## config.mk

```make
export PLATFORM = ihp-sg13g2
export DESIGN_NAME = ws2812_chain_driver_flat
export DESIGN_NICKNAME = d
export VERILOG_FILES = /design/src/rtl/ws2812_pkg.sv /design/src/rtl/ws2812_chain_driver_if.sv /design/src/rtl/ws2812_scale.sv /design/src/rtl/ws2812_chain_driver.sv /design/src/flat_wrapper.sv
export SDC_FILE = /design/constraint.sdc
export NUM_CORES = 1
export LEC_CHECK = 0
export ABC_CLOCK_PERIOD_IN_PS = 4200
export BUFFER_PORTS_ARGS = -buffer_cell sg13g2_buf_2
export CORE_ASPECT_RATIO = 0.9
export CORE_MARGIN = 25
export CORE_UTILIZATION = 67
export CTS_CLUSTER_DIAMETER = 40
export DETAILED_ROUTE_END_ITERATION = 8
export GPL_ROUTABILITY_DRIVEN = 0
export PLACE_DENSITY = 0.89
export SLEW_MARGIN = 15
export SYNTH_ARGS = -nofsm -noshare
export SYNTH_HDL_FRONTEND = slang
export SYNTH_SLANG_ARGS = --single-unit
```

## constraint.sdc

```tcl
create_clock -name clk -period 4.2 [get_ports clk]
set_input_delay 1.26 -clock clk [delete_from_list [all_inputs] [get_ports clk]]
set_output_delay 1.26 -clock clk [all_outputs]
set_load 0.02 [all_outputs]
```

## src/rtl/ws2812_pkg.sv

```systemverilog
// Shared state encoding, 40 MHz timing defaults and the per-channel brightness scale for the WS2812 chain driver.
package ws2812_pkg;

  localparam logic [2:0] S_IDLE  = 3'd0;
  localparam logic [2:0] S_FETCH = 3'd1;
  localparam logic [2:0] S_LOAD  = 3'd2;
  localparam logic [2:0] S_SEND  = 3'd3;
  localparam logic [2:0] S_RES   = 3'd4;

  typedef enum logic [2:0] {
    ST_IDLE  = S_IDLE,
    ST_FETCH = S_FETCH,
    ST_LOAD  = S_LOAD,
    ST_SEND  = S_SEND,
    ST_RES   = S_RES
  } state_e;

  localparam int DEF_NUM_LEDS = 12;
  localparam int DEF_T_BIT    = 50;
  localparam int DEF_T0H      = 16;
  localparam int DEF_T1H      = 32;
  localparam int DEF_T_RES    = 4000;

  localparam int GRB_W = 24;

  // (ch * (b+1)) >> 8 keeps b=255 an exact identity without a divider.
  function automatic logic [7:0] scale_ch(input logic [7:0] ch, input logic [7:0] bright);
    logic [8:0] mult;
    mult = {1'b0, bright} + 9'd1;
    return 8'(({8'd0, ch} * {7'd0, mult}) >> 8);
  endfunction

endpackage

```

## src/rtl/ws2812_chain_driver_if.sv

```systemverilog
// Pixel-store read port: one-cycle read strobe plus address out, GRB word back one cycle later.
interface ws2812_chain_driver_if #(
  parameter int IDX_W = 4
);
  logic             pix_req;
  logic [IDX_W-1:0] pix_idx;
  logic [23:0]      pix_data;

  modport master (output pix_req, output pix_idx, input pix_data);
  modport slave  (input pix_req, input pix_idx, output pix_data);
endinterface

```

## src/rtl/ws2812_scale.sv

```systemverilog
// Combinational GRB brightness scaler, zero latency, no flow control.
module ws2812_scale
  import ws2812_pkg::*;
(
  input  logic [GRB_W-1:0] grb_i,
  input  logic [7:0]       bright_i,
  output logic [GRB_W-1:0] grb_o
);

  assign grb_o = {scale_ch(grb_i[23:16], bright_i),
                  scale_ch(grb_i[15:8],  bright_i),
                  scale_ch(grb_i[7:0],   bright_i)};

endmodule

```

## src/rtl/ws2812_chain_driver.sv

```systemverilog
// WS2812B chain serialiser: first led_dout rise 3 cycles after start, pixels prefetched one bit ahead.
// start is ignored while busy; the pixel store must answer exactly one cycle after pix_req.
module ws2812_chain_driver
  import ws2812_pkg::*;
#(
  parameter int NUM_LEDS = 3,
  parameter int T_BIT    = DEF_T_BIT,
  parameter int T0H      = DEF_T0H,
  parameter int T1H      = DEF_T1H,
  parameter int T_RES    = DEF_T_RES
) (
  input  logic                         clk,
  input  logic                         res,
  input  logic                         start,
  input  logic                         auto_refresh,
  input  logic [7:0]                   brightness,
  ws2812_chain_driver_if.master        pix,
  output logic                         led_dout,
  output logic                         busy,
  output logic                         frame_done
);

  localparam int IDX_W  = (NUM_LEDS > 1) ? $clog2(NUM_LEDS) : 1;
  localparam int CNT_W  = $clog2(T_BIT);
  localparam int RCNT_W = $clog2(T_RES + 1);

  localparam logic [CNT_W-1:0]  CNT_LAST = CNT_W'(T_BIT - 1);
  localparam logic [CNT_W-1:0]  T0H_C    = CNT_W'(T0H);
  localparam logic [CNT_W-1:0]  T1H_C    = CNT_W'(T1H);
  localparam logic [RCNT_W-1:0] RES_LAST = RCNT_W'(T_RES - 1);
  localparam logic [IDX_W-1:0]  IDX_LAST = IDX_W'(NUM_LEDS - 1);
  localparam logic [4:0]        BIT_LAST = 5'd23;
  localparam logic [4:0]        BIT_PRE  = 5'd22;

  state_e            state_q;
  logic [CNT_W-1:0]  cnt_q;
  logic [4:0]        bit_q;
  logic [RCNT_W-1:0] rcnt_q;
  logic [GRB_W-1:0]  shift_q;
  logic [GRB_W-1:0]  shadow_q;
  logic              shadow_vld_q;
  logic [7:0]        bright_q;
  logic              pix_req_q;
  logic [IDX_W-1:0]  pix_idx_q;
  logic              cap_q;
  logic              led_dout_q;
  logic              busy_q;
  logic              frame_done_q;

  logic [CNT_W-1:0]  cnt_d;
  logic [RCNT_W-1:0] rcnt_d;
  logic [CNT_W-1:0]  hi_len;
  logic [GRB_W-1:0]  scaled;

  assign cnt_d  = cnt_q + CNT_W'(1);
  assign rcnt_d = rcnt_q + RCNT_W'(1);
  assign hi_len = shift_q[23] ? T1H_C : T0H_C;

  // Single scaler serves both the LOAD path and the prefetch-to-shadow path.
  ws2812_scale u_scale (
    .grb_i    (pix.pix_data),
    .bright_i (bright_q),
    .grb_o    (scaled)
  );

  always_ff @(posedge clk) begin
    if (res) begin
      state_q      <= ST_IDLE;
      cnt_q        <= '0;
      bit_q        <= '0;
      rcnt_q       <= '0;
      shift_q      <= '0;
      shadow_q     <= '0;
      shadow_vld_q <= 1'b0;
      bright_q     <= '0;
      pix_req_q    <= 1'b0;
      pix_idx_q    <= '0;
      cap_q        <= 1'b0;
      led_dout_q   <= 1'b0;
      busy_q       <= 1'b0;
      frame_done_q <= 1'b0;
    end else begin
      pix_req_q    <= 1'b0;
      cap_q        <= pix_req_q;
      frame_done_q <= 1'b0;
      case (state_q)
        ST_IDLE: begin
          led_dout_q <= 1'b0;
          if (start) begin
            state_q   <= ST_FETCH;
            busy_q    <= 1'b1;
            bright_q  <= brightness;
            pix_req_q <= 1'b1;
            pix_idx_q <= '0;
          end
        end
        ST_FETCH: begin
          state_q <= ST_LOAD;
        end
        ST_LOAD: begin
          shift_q      <= scaled;
          shadow_vld_q <= 1'b0;
          cnt_q        <= '0;
          bit_q        <= '0;
          led_dout_q   <= 1'b1;
          state_q      <= ST_SEND;
        end
        ST_SEND: begin
          if (cap_q) begin
            shadow_q     <= scaled;
            shadow_vld_q <= 1'b1;
          end
          if (cnt_q == CNT_LAST) begin
            cnt_q <= '0;
            if (bit_q == BIT_LAST) begin
              bit_q <= '0;
              if (shadow_vld_q) begin
                shift_q      <= shadow_q;
                shadow_vld_q <= 1'b0;
                led_dout_q   <= 1'b1;
              end else begin
                state_q      <= ST_RES;
                rcnt_q       <= '0;
                led_dout_q   <= 1'b0;
                frame_done_q <= (T_RES == 1);
              end
            end else begin
              bit_q      <= bit_q + 5'd1;
              shift_q    <= {shift_q[22:0], 1'b0};
              led_dout_q <= 1'b1;
              // Entering the last bit of a pixel: fetch the next one so it is ready at the boundary.
              if (bit_q == BIT_PRE && pix_idx_q != IDX_LAST) begin
                pix_req_q <= 1'b1;
                pix_idx_q <= pix_idx_q + IDX_W'(1);
              end
            end
          end else begin
            cnt_q      <= cnt_d;
            led_dout_q <= (cnt_d < hi_len);
          end
        end
        ST_RES: begin
          led_dout_q <= 1'b0;
          if (rcnt_q == RES_LAST) begin
            if (auto_refresh) begin
              state_q   <= ST_FETCH;
              bright_q  <= brightness;
              pix_req_q <= 1'b1;
              pix_idx_q <= '0;
            end else begin
              state_q <= ST_IDLE;
              busy_q  <= 1'b0;
            end
          end else begin
            rcnt_q       <= rcnt_d;
            frame_done_q <= (rcnt_d == RES_LAST);
          end
        end
        default: begin
          state_q <= ST_IDLE;
        end
      endcase
    end
  end

  assign pix.pix_req = pix_req_q;
  assign pix.pix_idx = pix_idx_q;
  assign led_dout    = led_dout_q;
  assign busy        = busy_q;
  assign frame_done  = frame_done_q;

endmodule

```

## src/flat_wrapper.sv

```systemverilog
// flat-port wrapper written by rule: the top's interface ports become plain ports
module ws2812_chain_driver_flat import ws2812_pkg::*;
#(
  parameter int NUM_LEDS = 3,
  parameter int T_BIT    = DEF_T_BIT,
  parameter int T0H      = DEF_T0H,
  parameter int T1H      = DEF_T1H,
  parameter int T_RES    = DEF_T_RES
)
  (clk, res, start, auto_refresh, brightness, led_dout, busy, frame_done, pix_pix_req, pix_pix_idx, pix_pix_data);
  ws2812_chain_driver_if #(.IDX_W((2))) pix_i ();
  input  logic clk;
  input  logic res;
  input  logic start;
  input  logic auto_refresh;
  input  logic [7:0] brightness;
  output logic led_dout;
  output logic busy;
  output logic frame_done;
  output wire logic [$bits(pix_i.pix_req)-1:0] pix_pix_req;
  output wire logic [$bits(pix_i.pix_idx)-1:0] pix_pix_idx;
  input wire logic [$bits(pix_i.pix_data)-1:0] pix_pix_data;
  assign pix_pix_req = pix_i.pix_req;
  assign pix_pix_idx = pix_i.pix_idx;
  assign pix_i.pix_data = pix_pix_data;
  ws2812_chain_driver #(.NUM_LEDS(NUM_LEDS), .T_BIT(T_BIT), .T0H(T0H), .T1H(T1H), .T_RES(T_RES)) u_core (.clk(clk), .res(res), .start(start), .auto_refresh(auto_refresh), .brightness(brightness), .pix(pix_i), .led_dout(led_dout), .busy(busy), .frame_done(frame_done));
endmodule
```

# After elaboration in Yosys (flattened, before gate mapping)
# Cells that the tools add are included.
dict set report totals {
  regBits 90
  latch_bits 0
  mem_bits_rw 0
  rom_bits 0
  inputBits 36
  out_inout_bits 6
  wordCells 115
  n_memories 0
}
dict set report op_classes {
  addsub 5
  n_mul 3
  div_mod_pow 0
  magnitude_cmp 1
  n_eq_ne 21
  n_shift 0
  muxes 53
  bitwise 1
  n_reduce_logical 17
}
# cell n
set op_table {}
lappend op_table {{2-to-1 mux 24 bit} 3}
lappend op_table {{multiplier 8 x 9 -> 16 bit} 3}
lappend op_table {{2-to-1 mux 12 bit} 4}
lappend op_table {{case mux 24 bit (2 select lines)} 1}
lappend op_table {{== test 12 bit (second input constant)} 2}
lappend op_table {{2-to-1 mux 8 bit} 3}
lappend op_table {{case mux 12 bit (2 select lines)} 1}
lappend op_table {{2-to-1 mux 1 bit} 17}
lappend op_table {{case mux 8 bit (2 select lines)} 1}
lappend op_table {{2-to-1 mux 3 bit} 5}
lappend op_table {{case mux 3 bit (5 select lines)} 1}
lappend op_table {{inequality test 2 bit (second input constant)} 7}
lappend op_table {{adder 12 x 1 -> 12 bit (second input constant)} 1}
lappend op_table {{2-to-1 mux 2 bit} 6}
lappend op_table {{2-to-1 mux 6 bit} 2}
lappend op_table {{case mux 6 bit (2 select lines)} 1}
lappend op_table {{== test 5 bit (second input constant)} 2}
lappend op_table {{2-to-1 mux 5 bit} 2}
lappend op_table {{case mux 5 bit (2 select lines)} 1}
lappend op_table {{AND reduction 5 bit} 2}
lappend op_table {{adder 8 x 1 -> 9 bit (second input constant)} 1}
lappend op_table {{inequality test 2 x 1 -> 1 bit (second input constant)} 4}
lappend op_table {{AND reduction 4 bit} 2}
lappend op_table {{AND reduction 7 bit} 1}
lappend op_table {{other kinds (21)} 28}

# Longest topological paths before layout
# Gate-level depths: netlist (run 1).
dict set report logic_depth {
  ltp_word 6
  depth_mapped 27
}

# By module
# Synthesis (run 1) repeated with hierarchy kept, for this count alone.
dict set report hier_totals {
  cells_unflattened 2338
  area_unflattened_um2 26987.7
}
# module instances cells_each area_each_um2 seq_area_each_um2
set by_module_without_submodules {}
lappend by_module_without_submodules {ws2812_scale 1 1790 18033.9 0.0}
lappend by_module_without_submodules {ws2812_chain_driver 1 548 8953.9 4409.0}

# Least setup slack after synthesis (run 1)
# No wires, ideal clock.
dict set report synth_timing {
  path_type {input to register}
  startpoint {in pix_pix_data[20]}
  endpoint {reg u_core.shift_q[21]}
  arrival_time_ns 3.849
  setup_slack_ns 0.225
  stages 22
  n_path_buf 6
  path_cell_list {buf_2 -> buf_1 -> a221oi_1 -> nor3_1 -> mux2_1 -> buf_2 -> xnor2_1 -> xnor2_1 -> xnor2_1 -> mux2_1 -> a221oi_1 -> buf_2 -> or3_1 -> buf_2 -> a22oi_1 -> nor4_2 -> buf_4 -> mux2_1 -> nand3_1 -> xnor2_1 -> o21ai_1 -> a21oi_1}
}
dict set report synth_via {
  elab_chain_cells 2
}
# item line_no
set synth_rtl {}
lappend synth_rtl {{from (decl)} flat_wrapper.sv:22} ;# input wire logic [$bits(pix_i.pix_data)-1:0] pix_pix_data;
lappend synth_rtl {{multiplier 8 x 9 -> 16 bit} ws2812_pkg.sv:30} ;# return 8'(({8'd0, ch} * {7'd0, mult}) >> 8);
lappend synth_rtl {{case mux 24 bit (2 select lines)} ws2812_chain_driver.sv:86} ;# case (state_q)
lappend synth_rtl {{to (signal assigned)} ws2812_chain_driver.sv:101} ;# shift_q <= scaled;
lappend synth_rtl {{to (signal assigned)} ws2812_chain_driver.sv:118} ;# shift_q <= shadow_q;
lappend synth_rtl {{to (signal assigned)} ws2812_chain_driver.sv:129} ;# shift_q <= {shift_q[22:0], 1'b0};
lappend synth_rtl {{to (decl)} ws2812_chain_driver.sv:39} ;# logic [GRB_W-1:0] shift_q;
# Every way passes these cells.
# A chain may end at the register's enable or synchronous reset.

# Worst setup path after layout (run 1)
dict set report layout_timing {
  startpoint {in pix_pix_data[4]}
  endpoint {reg u_core.shadow_q[6]}
}
dict set report layout_via {
  elab_chain_cells 1
}
# item line_no
set layout_rtl {}
lappend layout_rtl {{multiplier 8 x 9 -> 16 bit} ws2812_pkg.sv:30}
lappend layout_rtl {{to (signal assigned)} ws2812_chain_driver.sv:110} ;# shadow_q <= scaled;
lappend layout_rtl {{to (decl)} ws2812_chain_driver.sv:40} ;# logic [GRB_W-1:0] shadow_q;
# Every way passes these cells.

==> implementation parameters, run 1 <==
Parameter                              Value

STA
  Setup repair after global routing missed its margin    true
  Final worst clock skew    approximately 14 ps
  Summed negative setup slack over all endpoints    0 ps
  Final setup violation count    0
  Max-slew headroom    76.2%
  Final hold vios    0
  Worst path setup slack after routing    approximately 110 ps
  Max-fanout violation count    1
  Max-slew violation total from the final report    0
  Final hold slack    about 300 ps
  Maximum clock frequency    245 MHz
  Final cycle utilization of the critical path    between 90 and 100%
  Actual slew at the worst max-slew pin    597 ps
  Min Clock Period, post-route    ~4100 ps

Place
  Post-placement cell area    ~29000 um2
  Half-perimeter wire length after detailed placement    57300 um
  Total placed cells including tap cells    ~2700
  Placement-stage worst setup slack    -65.8 ps
  Number of input and output port buffers inserted    between 40 and 50

Die
  Vertical extent of the die    between 200 and 250 um
  Floorplan row count    51
  Die area    66600 um2
  Core footprint    ~42000 um2
  # IOs    42
  Horiz. Die Dim    approximately 270 um
  Starting Density    between 60% and 70%
  Number of well taps    0

Global route
  Number of antenna violations at the first check in global routing    0
  Vias in the first global route    roughly 17000
  Pin count of the biggest net entering global routing    17
  First-pass GRT wire length    113000 um
  Global-route congestion overflow total    0
  Overall global routing resource usage    a little over an eighth

Yosys
  Synthesized-area fraction occupied by ao, oa, aoi and oai cells    between 20% and 30%
  Summed instance area of the synthesized netlist    a little under 30000 um2
  Proportion of synthesized chip area in sequential cells    between 10% and 20%
  Largest family of logic cells by synthesized area    simple AND/OR/NAND/NOR gates
  Synth area leaders    sg13g2_dfrbpq_1, sg13g2_o21ai_1, sg13g2_nand2_1, sg13g2_a21oi_1, sg13g2_xnor2_1
  Register bit count reported by yosys    90
  Count of mapped cells out of synthesis    between 2000 and 3000
  Synth top area share    between 10% and 20%
  Area share of and/or/nand/nor cells after synthesis    33.4%
  Largest area contributor in the synthesized netlist    sg13g2_dfrbpq_1
  Synthesis Warnings    1
  Primary FF master, synth    sg13g2_dfrbpq_1
  Xor-xnor portion of the synthesized cell area    10.2%
  Unique masters post-synth    39
  Mean instance size in the synthesized netlist    ~11 um2
  Mux share of post-synthesis cell area    approximately 2.4%

Clocking
  CTS tree    done
  Clock insertion delay at the later pin of the skew report    300 ps
  Clk buf depth    2
  Total CTS buffers    17
  Clock transition at the register clock pins on the worst setup and hold paths after CTS    approximately 30 ps
  Root buffer cell    sg13g2_buf_8
  Number of hold-repair buffers added at the cts stage    0
  Number of sinks handled by clock tree synthesis    90
  H-tree depth reported by CTS    4

Pwr
  Overall power of the completed layout    between 3 and 4 mW
  Power per cell area    125 nW/um2
  Maximum ir drop on the vdd rail    between 2 and 2.5 mV
  Leakage power    902 nW

Route
  Total wirelength of the detailed-routed design    71700 um
  Average wire length per cell after detail routing    approximately 26 um
  Detailed-router iteration count before antenna repair    5
  # DRC    0
  Number of antenna-violating nets in the routed design    0
  Vias after detailed routing    19913
  Via density    around 7.2
  Detailed Route Iter0 Violations    2547

Setup path
  Maximum fanout along the worst path    6
  Type of the worst setup path    in -> reg
  Signal arrival time at the worst endpoint    4260 ps
  Required arrival time at the worst endpoint    approximately 4400 ps
  Startpoint type of the worst setup path    primary input
  Endpoint type of the worst setup path    flip-flop

Final layout
  Number of diodes    0
  Final non-filler cell total    about 2800
  Most frequent cells in the layout    sg13g2_nand2_1, sg13g2_buf_1, sg13g2_o21ai_1
  Final design area excluding fillers    around 30000 um2
  # nets final    about 2800
  Fraction of layout instances using a drive strength above 1    ~4.3%
  Utilization of the core after routing    a little under three quarters
  P&R area growth vs syn    4.09%
  Most common cell after layout, fill and taps aside    sg13g2_nand2_1

Run status
  Outcome    finished, violations left
  Violations in the final reports    max-fanout violations

Job
  Reported max-cap violation count    0

Hold path
  Hold WC Path Type    reg -> reg
registers in the layout (all words and copies together) (netlist names):
name,flops
u_core.shift_q,24
u_core.pix.pix_idx,2
u_core.frame_done,1
u_core.rcnt_q,12
u_core.bit_q,5
u_core.led_dout,1
u_core.shadow_vld_q,1
u_core.cap_q,1
u_core.state_q,3
u_core.shadow_q,24
u_core.pix.pix_req,1
u_core.cnt_q,6
u_core.busy,1
u_core.bright_q,8
layout make-up:
| cell class | count | area [um2] |
|---|---|---|
| Multi-Input combinational cell | 2124 | 20900 |
| Fill cell | 2062 | 11900 |
| Sequential cell | 90 | 4410 |
| Timing Repair Buffer | 385 | 3000 |
| Clock buffer | 17 | 749 |
| Tie cell | 90 | 653 |
| Inverter | 68 | 383 |
| Clock inverter | 6 | 32.7 |
final timing paths:
| check | slack, ps | cells after the start | startpoint | end |
|---|---|---|---|---|
| setup / recovery | 110 | 19 | pix_pix_data[4] | u_core.shadow_q[6]$_SDFFE_PP0P_ |
| hold / removal | 300 | 1 | u_core.pix.pix_req$_SDFF_PP0_ | u_core.cap_q$_SDFF_PP0_ |
| setup reg to reg | 220 | 22 | u_core.bright_q[0]$_SDFFE_PP0P_ | u_core.shadow_q[6]$_SDFFE_PP0P_ |
| hold reg to reg | 300 | 1 | u_core.pix.pix_req$_SDFF_PP0_ | u_core.cap_q$_SDFF_PP0_ |
what timing repair did:
item	in CTS	in global routing
resized for setup	0	4
setup buffers	0	21
endpoints found under the setup margin	0	20
report_power, final:
| group | internal, mW | switching [mW] | total, mW |
|---|---|---|---|
| clock network | 0.574 | 0.283 | 0.858 |
| registers | 1.22 | 0.0261 | 1.24 |
| logic | 0.623 | 1.05 | 1.67 |
| total | 2.42 | 1.35 | 3.77 |
synth_stat cells, types with 7 or more instances:
cell / n
sg13g2_buf_8: 21
sg13g2_buf_2: 94
sg13g2_mux2_1: 39
sg13g2_inv_1: 63
sg13g2_xnor2_1: 145
sg13g2_or2_1: 36
sg13g2_a21oi_1: 254
sg13g2_o21ai_1: 275
sg13g2_nor2_1: 233
sg13g2_xor2_1: 58
sg13g2_buf_1: 188
sg13g2_nor2b_1: 48
sg13g2_nor3_1: 68
sg13g2_a22oi_1: 84
sg13g2_nand4_1: 50
sg13g2_nor4_1: 21
sg13g2_buf_4: 34
sg13g2_nand2_1: 339
sg13g2_nand3_1: 130
sg13g2_nand2b_1: 58
sg13g2_a21o_1: 80
sg13g2_a21oi_2: 7
sg13g2_and3_1: 20
sg13g2_dfrbpq_1: 90
sg13g2_or3_1: 11
sg13g2_and2_1: 65
sg13g2_a221oi_1: 52
sg13g2_and4_1: 19
sg13g2_nand3b_1: 18
critical path, stage by stage:
cell and delay, ps:
sg13g2_buf_2 90, sg13g2_inv_2 100, sg13g2_mux2_1 210, sg13g2_a221oi_1 200, sg13g2_a221oi_1 150, sg13g2_or2_1 170, sg13g2_or3_1 130, sg13g2_a221oi_1 230
sg13g2_a21o_1 170, sg13g2_a221oi_1 120, sg13g2_a221oi_1 230, sg13g2_a221oi_1 80, sg13g2_a221oi_1 190, sg13g2_and4_1 250, sg13g2_a221oi_1 120, sg13g2_o21ai_1 220
sg13g2_nand2_1 140, sg13g2_xnor2_1 120, sg13g2_a21oi_1 90
layer usage:
metal | wire (um) | share of wire [%] | GRT usage, % | vias to the layer above
Metal5 | 550 | 0.77 | 0 | -
Metal4 | 10300 | 14 | 1.44 | 89
Metal3 | 29700 | 41 | 20.6 | 1901
Metal2 | 31200 | 43 | 34.5 | 8672
Metal1 | - | - | - | 9251
cell families (layout without fill, tap and decap cells):
logic type | after synthesis | count (layout)
simple gates | 1130 | 1130
compound gates | 752 | 752
buf+inv | 406 | 476
xor+xnor | 203 | 203
flops | 90 | 90
mux | 39 | 39
other cells | 1 | 90
No activity file was read; power rests on OpenSTA's default activity.
==> inputs of run 2 (changes only) <==
==> constraint.sdc (replaced) <==
create_clock -name clk -period 4.2 [get_ports clk]
set_input_delay 0.84 -clock clk [delete_from_list [all_inputs] [get_ports clk]]
set_output_delay 0.84 -clock clk [all_outputs]
set_load 0.02 [all_outputs]
==> run 2 against run 1 <==
Against the previous run:
- the flow still finishes with violations (max-fanout violations)
- clock skew up 4.0 ps
- routed wire length down 0.46%
- die area unchanged
- critical path depth unchanged
- critical path type is now reg -> reg
- largest cell class unchanged
- largest power group unchanged
==> implementation parameters, run 2 (same netlist as run 1, synthesis figures left out) <==
Parameter                              Value

Hold path
  Launch point of the worst hold path    u_core.shift_q[22]$_SDFFE_PP0P_ (was u_core.pix.pix_req$_SDFF_PP0_)
  Hold WC Path Type    reg -> reg (unchanged)
  Instance count along the most critical hold path    2 (was 1)
  Hold endpoint    u_core.shift_q[22]$_SDFFE_PP0P_ (was u_core.cap_q$_SDFF_PP0_)

STA
  Max-slew headroom    80.7% (was 76.2%)
  Min Clock Period, post-route    4070 ps (was 4090 ps)
  Actual slew at the worst max-slew pin    484 ps (was 597 ps)
  Max-fanout violation count    1 (unchanged)
  Final setup violation count    0 (unchanged)
  Final cycle utilization of the critical path    97.0% (was 97.3%)
  Max-slew violation total from the final report    0 (unchanged)
  Maximum clock frequency    245 MHz (about the same)
  Final hold vios    0 (unchanged)
  Final worst clock skew    18.4 ps (was 14.4 ps)

Clocking
  CTS tree    done (unchanged)
  Total CTS buffers    17 (unchanged)
  H-tree depth reported by CTS    4 (unchanged)
  Clk buf depth    2 (unchanged)
  Root buffer cell    sg13g2_buf_8 (unchanged)
  Number of sinks handled by clock tree synthesis    90 (unchanged)
  Clock insertion delay at the later pin of the skew report    310 ps (was 300 ps)
  Clock transition at the register clock pins on the worst setup and hold paths after CTS    30 ps (about the same)
  Number of hold-repair buffers added at the cts stage    0 (unchanged)

Final layout
  Number of diodes    0 (unchanged)
  Largest registers    u_core.shadow_q (24), u_core.shift_q (24), u_core.rcnt_q (12) (unchanged)
  Fraction of layout instances using a drive strength above 1    3.57% (was 4.32%)
  P&R area growth vs syn    2.08% (was 4.09%)
  Final design area excluding fillers    29600 um2 (was 30200 um2)
  Most frequent cells in the layout    sg13g2_nand2_1, sg13g2_o21ai_1, sg13g2_buf_1 (was sg13g2_nand2_1, sg13g2_buf_1, sg13g2_o21ai_1)
  Most common cell after layout, fill and taps aside    sg13g2_nand2_1 (unchanged)
  # nets final    2746 (was 2812)
  Fill cells    2145 (was 2062)

Setup path
  Endpoint type of the worst setup path    flip-flop (unchanged)
  Register-to-Register Path Depth    19 (was 22)
  Critical register-to-register path startpoint    u_core.bright_q[4]$_SDFFE_PP0P_ (was u_core.bright_q[0]$_SDFFE_PP0P_)
  Maximum fanout along the worst path    8 (was 6)
  Signal arrival time at the worst endpoint    4250 ps (was 4260 ps)
  Reg2reg setup slack    130 ps (was 220 ps)
  Startpoint type of the worst setup path    flip-flop (was primary input)
  Required arrival time at the worst endpoint    4370 ps (about the same)
  Worst r2r dst    u_core.shift_q[7]$_SDFFE_PP0P_ (was u_core.shadow_q[6]$_SDFFE_PP0P_)
  Type of the worst setup path    reg -> reg (was in -> reg)

Pwr
  Maximum ir drop on the vdd rail    2.79 mV (was 2.50 mV)
  Leakage power    919 nW (was 902 nW)
  Power per cell area    126 nW/um2 (was 125 nW/um2)
  Overall power of the completed layout    3.74 mW (was 3.77 mW)

Die
  Horiz. Die Dim    269 um (unchanged)
  Die area    66600 um2 (unchanged)
  Starting Density    68.8% (unchanged)
  Floorplan row count    51 (unchanged)
  # IOs    42 (unchanged)
  Vertical extent of the die    247 um (unchanged)
  Number of well taps    0 (unchanged)
  Core footprint    42100 um2 (unchanged)

Route
  Via density    7.21 (was 7.16)
  Metal3 wirelength from detailed routing    30000 um (was 29700 um)
  Average wire length per cell after detail routing    26.3 um (was 25.8 um)
  Detailed Route Iter0 Violations    2278 (was 2547)
  Vias after detailed routing    19572 (was 19913)
  Metal4 routed WL    9640 um (was 10300 um)
  # DRC    0 (unchanged)
  Number of antenna-violating nets in the routed design    0 (unchanged)
  Sum of routed wire segments on Metal2    31300 um (was 31200 um)
  Detailed-router iteration count before antenna repair    5 (unchanged)
  Total wirelength of the detailed-routed design    71400 um (was 71700 um)

Global route
  Global-route congestion overflow total    0 (unchanged)
  Overall global routing resource usage    13.7% (about the same)
  First-pass GRT wire length    112000 um (was 113000 um)
  Vias in the first global route    17393 (was 17315)
  Number of antenna violations at the first check in global routing    0 (unchanged)
  Pin count of the biggest net entering global routing    17 (unchanged)

Place
  Number of input and output port buffers inserted    41 (unchanged)
  Half-perimeter wire length after detailed placement    56800 um (was 57300 um)
  Post-placement cell area    28700 um2 (was 29200 um2)

Job
  Reported max-cap violation count    0 (unchanged)

Run status
  Outcome    finished, violations left (unchanged)
  Violations in the final reports    max-fanout violations (unchanged)
-- run 2: cell types whose count changed in the layout (fill, tap and decap cells not counted), sizes merged --
cell  previous run  this run
buf            402       336
-- run 2: metrics by stage --
step	setup WS (ps)	setup TNS [ps]	cells	hold slack (ps)	util [%]
after global routing	-11.1	-11.1	2714	301	70.3
after CTS	227	0	2704	289	70.1
final	126	0	2714	292	70.3
after detailed placement	37.9	0	2681	280	68.2
after floorplan	645	0	2710	263	-
after global placement	224	0	2681	275	68.2
-- run 2: layer usage --
layer | up-vias | track usage, % | part of all wire (%)
Metal1 | 9108 | - | -
Metal2 | 8644 | 33.8 | 44
Metal3 | 1738 | 20.7 | 42
Metal4 | 82 | 1.60 | 13
Metal5 | - | 0.0568 | 0.72
-- run 2: power breakdown --
part           internal [mW]  switching (mW)
Combinational          0.593            1.03
Clock                  0.575           0.285
Sequential              1.22          0.0284
Total                   2.39            1.35
-- run 2: how the worst max path moves through the flow --
stage / start / end / slack (ps) / depth (start not counted)
after floorplan: pix_pix_data[20] / u_core.shift_q[21]$_SDFFE_PP0P_ / 650 / 22
final: u_core.bright_q[4]$_SDFFE_PP0P_ / u_core.shift_q[7]$_SDFFE_PP0P_ / 130 / 19
after global routing: u_core.bright_q[0]$_SDFFE_PP0P_ / u_core.shift_q[14]$_SDFFE_PP0P_ / -10 / 22
after CTS: u_core.bright_q[0]$_SDFFE_PP0P_ / u_core.shift_q[13]$_SDFFE_PP0P_ / 230 / 22
after detailed placement: pix_pix_data[5] / u_core.shift_q[7]$_SDFFE_PP0P_ / 40 / 19
after global placement: pix_pix_data[20] / u_core.shift_q[21]$_SDFFE_PP0P_ / 220 / 18
-- run 2: critical path, cell delays in order (launching register included) --
cell and delay [ps]:
sg13g2_dfrbpq_1 320, sg13g2_inv_2 160, sg13g2_buf_1 190, sg13g2_o21ai_1 380, sg13g2_nand2_1 410, sg13g2_nand2_1 120
sg13g2_xor2_1 140, sg13g2_o21ai_1 130, sg13g2_and2_1 170, sg13g2_xnor2_1 220, sg13g2_xnor2_1 220, sg13g2_a221oi_1 260
sg13g2_a221oi_1 90, sg13g2_a221oi_1 180, sg13g2_and4_1 290, sg13g2_a221oi_1 140, sg13g2_o21ai_1 170, sg13g2_a21o_1 170
sg13g2_o21ai_1 90, sg13g2_a21oi_1 90
-- run 2: area by class of cell --
class / count / area (um2) / area share [%]
inverters: 68 / 383 / 1.29
multi-input cells: 2124 / 20900 / 70.8
repair buffers: 319 / 2420 / 8.17
tie cells: 90 / 653 / 2.21
clock buffers: 17 / 749 / 2.53
clock inverters: 6 / 32.7 / 0.110
flip-flops and latches: 90 / 4410 / 14.9
-- run 2: repair_timing --
item | 4_1_cts | 5_1_grt
setup buffers | 0 | 10
gates resized for setup | 0 | 2
endpoints found under the hold margin | 0 | 0
endpoints found under the setup margin | 0 | 18
==> inputs of run 3 (changes only) <==
--- a/config.mk
+++ b/config.mk
@@ -9,7 +9,7 @@
 export BUFFER_PORTS_ARGS = -buffer_cell sg13g2_buf_2
 export CORE_ASPECT_RATIO = 0.9
 export CORE_MARGIN = 25
-export CORE_UTILIZATION = 67
+export CORE_UTILIZATION = 66
 export CTS_CLUSTER_DIAMETER = 40
 export DETAILED_ROUTE_END_ITERATION = 8
 export GPL_ROUTABILITY_DRIVEN = 0
@@ -17,4 +17,5 @@
 export SLEW_MARGIN = 15
 export SYNTH_ARGS = -nofsm -noshare
 export SYNTH_HDL_FRONTEND = slang
+export SYNTH_HIERARCHICAL = 1
 export SYNTH_SLANG_ARGS = --single-unit
==> run 3 against run 2 <==
Against the previous run:
- the flow still finishes with violations (max-fanout violations)
- setup slack better by 38 ps
- flip-flop and latch count stayed put
- sequential power is 4% lower
- power is 18% lower
- routed wire length is 13% lower
- count of clock-buffer cells in the layout stayed put
- non-clock buffer count is 22 lower
- utilization is 1.1 points lower
- clock power is 1% lower
- first-iteration DRC count is 24% lower
- via count is 11% lower
- critical path depth is 7 higher
- largest cell class unchanged
==> implementation parameters, run 3 <==
Parameter                              Value

Die
  Die area    63600 um2 (was 66600 um2)
  # IOs    42 (unchanged)
  Number of well taps    0 (unchanged)
  Horiz. Die Dim    263 um (was 269 um)
  Core footprint    40200 um2 (was 42100 um2)
  Starting Density    67.2% (was 68.8%)
  Floorplan row count    50 (was 51)
  Vertical extent of the die    242 um (was 247 um)

Route
  Detailed-router iteration count before antenna repair    7 (was 5)
  # DRC    0 (unchanged)
  Detailed Route Iter0 Violations    1722 (was 2278)
  Via density    7.08 (was 7.21)
  Average wire length per cell after detail routing    25.4 um (was 26.3 um)
  Number of antenna-violating nets in the routed design    0 (unchanged)
  Vias after detailed routing    17434 (was 19572)
  Total wirelength of the detailed-routed design    62400 um (was 71400 um)

Place
  Placement-stage worst setup slack    12.1 ps (was 37.9 ps)
  Number of input and output port buffers inserted    41 (unchanged)
  Half-perimeter wire length after detailed placement    50400 um (was 56800 um)
  Post-placement cell area    26900 um2 (was 28700 um2)
  Total placed cells including tap cells    2426 (was 2681)

Pwr
  Overall power of the completed layout    3.05 mW (was 3.74 mW)
  Power per cell area    110 nW/um2 (was 126 nW/um2)
  Fraction of power consumed by the clock network    27.9% (was 23.1%)
  Leakage power    901 nW (was 919 nW)
  Maximum ir drop on the vdd rail    2.60 mV (was 2.79 mV)
  Combinational share of power    32.7% (was 43.6%)
  Sequential power share    39.4% (was 33.4%)
  Design internal power    2.15 mW (was 2.39 mW)
  Total net switching power    0.907 mW (was 1.35 mW)
  Switching share of power    29.7% (was 36.1%)

Clocking
  H-tree depth reported by CTS    4 (unchanged)
  Number of sinks handled by clock tree synthesis    90 (unchanged)
  Clock insertion delay at the later pin of the skew report    300 ps (was 310 ps)
  Clock transition at the register clock pins on the worst setup and hold paths after CTS    30 ps (about the same)
  Number of hold-repair buffers added at the cts stage    0 (unchanged)
  CTS tree    done (unchanged)
  Root buffer cell    sg13g2_buf_8 (unchanged)
  Total CTS buffers    17 (unchanged)
  Clk buf depth    2 (unchanged)

STA
  Maximum clock frequency    248 MHz (was 245 MHz)
  Min Clock Period, post-route    4040 ps (was 4070 ps)
  Final cycle utilization of the critical path    96.1% (was 97.0%)
  Final hold slack    282 ps (was 292 ps)
  Actual slew at the worst max-slew pin    649 ps (was 484 ps)
  Worst path setup slack after routing    164 ps (was 126 ps)
  Final worst clock skew    9.89 ps (was 18.4 ps)
  Max-fanout violation count    1 (unchanged)
  Max-slew headroom    74.1% (was 80.7%)
  Final hold vios    0 (unchanged)
  Max-slew violation total from the final report    0 (unchanged)
  Final setup violation count    0 (unchanged)
  Summed negative setup slack over all endpoints    0 ps (unchanged)

Global route
  Global-route congestion overflow total    0 (unchanged)
  Pin count of the biggest net entering global routing    17 (unchanged)
  Overall global routing resource usage    12.7% (was 13.7%)
  First-pass GRT wire length    100000 um (was 112000 um)
  Vias in the first global route    15661 (was 17393)
  Number of antenna violations at the first check in global routing    0 (unchanged)

Yosys
  Synthesis Warnings    5 (was 1)
  Synth area leaders    sg13g2_dfrbpq_1, sg13g2_o21ai_1, sg13g2_xnor2_1, sg13g2_a21oi_1, sg13g2_nand2_1 (was sg13g2_dfrbpq_1, sg13g2_o21ai_1, sg13g2_nand2_1, sg13g2_a21oi_1, sg13g2_xnor2_1)
  Summed instance area of the synthesized netlist    27000 um2 (was 29000 um2)
  Unique masters post-synth    38 (was 39)
  Count of mapped cells out of synthesis    2338 (was 2621)
  Mean instance size in the synthesized netlist    11.5 um2 (was 11.1 um2)
  Xor-xnor portion of the synthesized cell area    9.79% (was 10.2%)
  Post-synth top cells    sg13g2_nand2_1, sg13g2_o21ai_1, sg13g2_a21oi_1, sg13g2_nor2_1, sg13g2_buf_1 (unchanged)
  Synth top area share    16.3% (was 15.2%)
  Mux share of post-synthesis cell area    3.97% (was 2.44%)
  Largest family of logic cells by synthesized area    simple AND/OR/NAND/NOR gates (unchanged)
  Largest area contributor in the synthesized netlist    sg13g2_dfrbpq_1 (unchanged)
  Proportion of synthesized chip area in sequential cells    16.3% (was 15.2%)
  Area share of and/or/nand/nor cells after synthesis    32.9% (was 33.4%)
  Register bit count reported by yosys    90 (unchanged)
  Synthesized-area fraction occupied by ao, oa, aoi and oai cells    24.8% (was 26.2%)
  Most repeated cell in the gate-level netlist after synthesis    sg13g2_nand2_1 (unchanged)
  Primary FF master, synth    sg13g2_dfrbpq_1 (unchanged)

Hold path
  Hold WC Path Type    reg -> reg (unchanged)
  Hold endpoint    u_core/cap_q$_SDFF_PP0_ (was u_core.shift_q[22]$_SDFFE_PP0P_)
  Launch point of the worst hold path    u_core/pix.pix_req$_SDFF_PP0_ (was u_core.shift_q[22]$_SDFFE_PP0P_)
  Instance count along the most critical hold path    1 (was 2)

Final layout
  Sequential cell area in the final layout    4410 um2 (unchanged)
  P&R area growth vs syn    3.03% (was 2.08%)
  Largest registers    u_core/shadow_q (24), u_core/shift_q (24), u_core/rcnt_q (12) (was u_core.shadow_q (24), u_core.shift_q (24), u_core.rcnt_q (12))
  Final non-filler cell total    2463 (was 2714)
  Number of diodes    0 (unchanged)
  # nets final    2495 (was 2746)
  Final design area excluding fillers    27800 um2 (was 29600 um2)
  Area occupied by multi-input gates    19300 um2 (was 20900 um2)
  Most common cell after layout, fill and taps aside    sg13g2_nand2_1 (unchanged)
  Most frequent cells in the layout    sg13g2_nand2_1, sg13g2_o21ai_1, sg13g2_buf_1 (unchanged)
  Utilization of the core after routing    69.2% (was 70.3%)
  Fill cells    2079 (was 2145)
  Fraction of layout instances using a drive strength above 1    4.43% (was 3.57%)

Setup path
  Critical register-to-register path startpoint    u_core/bright_q[0]$_SDFFE_PP0P_ (was u_core.bright_q[4]$_SDFFE_PP0P_)
  Reg2reg setup slack    160 ps (was 130 ps)
  Register-to-Register Path Depth    26 (was 19)
  Required arrival time at the worst endpoint    4360 ps (was 4370 ps)
  Maximum fanout along the worst path    8 (unchanged)
  Endpoint type of the worst setup path    flip-flop (unchanged)
  Signal arrival time at the worst endpoint    4200 ps (was 4250 ps)
  Type of the worst setup path    reg -> reg (unchanged)
  Start point of the critical path    u_core/bright_q[0]$_SDFFE_PP0P_ (was u_core.bright_q[4]$_SDFFE_PP0P_)
  Worst r2r dst    u_core/shift_q[7]$_SDFFE_PP0P_ (was u_core.shift_q[7]$_SDFFE_PP0P_)
  Startpoint type of the worst setup path    flip-flop (unchanged)

Job
  Reported max-cap violation count    0 (unchanged)

Run status
  Violations in the final reports    max-fanout violations (unchanged)
  Outcome    finished, violations left (unchanged)
## run 3: changes by cell type in the layout (fill, tap and decap cells not counted), moves of 24 or more
cell | previous run | this run
sg13g2_and2_1 | 65 | 102
sg13g2_buf_1 | 265 | 237
sg13g2_nand2_1 | 338 | 256
sg13g2_nand3b_1 | 18 | 42
sg13g2_a21oi_1 | 254 | 221
sg13g2_nor2_1 | 233 | 145
sg13g2_o21ai_1 | 275 | 245
## run 3: cells by family (layout without fill, tap and decap cells)
group	count (synthesis)	after routing
simple gates	986	986
flops	90	90
xor+xnor	182	182
compound gates	666	666
buf+inv	354	390
other cells	1	90
mux	59	59
## run 3: area by class of cell
type                            instances  share of cell area, %
Multi-Input combinational cell       1893                   69.4
Sequential cell                        90                   15.9
Timing Repair Buffer                  297                   8.18
Clock buffer                           17                   2.69
Tie cell                               90                   2.35
Inverter                               70                   1.38
Clock inverter                          6                  0.117
## run 3: how the worst max path moves through the flow
stage | cells past startpoint | end | slack [ps]
after floorplan | 26 | u_core/shift_q[6]$_SDFFE_PP0P_ | 680
after global placement | 22 | u_core/shift_q[22]$_SDFFE_PP0P_ | 210
after detailed placement | 22 | u_core/shift_q[21]$_SDFFE_PP0P_ | 10
after CTS | 24 | u_core/shift_q[7]$_SDFFE_PP0P_ | 180
after global routing | 26 | u_core/shift_q[6]$_SDFFE_PP0P_ | -20
final | 26 | u_core/shift_q[7]$_SDFFE_PP0P_ | 160
## run 3: critical path, stage by stage (launching register included)
cell and delay, ps:
sg13g2_dfrbpq_1 280, sg13g2_buf_1 190, sg13g2_nand4_1 230, sg13g2_buf_1 130, sg13g2_buf_1 120, sg13g2_buf_1 160, sg13g2_mux2_1 160, sg13g2_a22oi_1 80
sg13g2_o21ai_1 160, sg13g2_xor2_1 250, sg13g2_and3_1 200, sg13g2_nor3_1 60, sg13g2_o21ai_1 150, sg13g2_xor2_1 150, sg13g2_xnor2_1 150, sg13g2_a221oi_1 140
sg13g2_or2_1 200, sg13g2_nand3_1 70, sg13g2_nand4_1 210, sg13g2_buf_1 150, sg13g2_a21oi_2 80, sg13g2_nand2b_1 100, sg13g2_nand3_1 80, sg13g2_a21o_1 140
sg13g2_and2_1 80, sg13g2_a21oi_1 70, sg13g2_o21ai_1 90
## run 3: power groups by stage
| stage | registers (mW) | clock network [mW] | logic (mW) |
|---|---|---|---|
| finish | 1.20 | 0.852 | 0.999 |
| global route | 1.20 | 0.897 | 1.09 |
| CTS | 1.20 | 0.866 | 0.963 |
| detailed placement | 1.21 | 0 | 0.957 |
| global placement | 1.21 | 0 | 0.915 |
| floorplan | 1.21 | 0 | 0.799 |
## run 3: repair_timing
item / 4_1_cts / 5_1_grt
endpoints found under the setup margin: 0 / 18
resized for setup: 0 / 6
setup buffers: 0 / 14
## run 3: layer usage
layer | wire [um] | vias to the layer above | part of all wire, % | GRT usage (%)
Metal1 | - | 8277 | - | -
Metal2 | 28500 | 7804 | 46 | 31.9
Metal3 | 26500 | 1304 | 43 | 19.5
Metal4 | 6920 | 49 | 11 | 0.709
Metal5 | 513 | - | 0.82 | 0
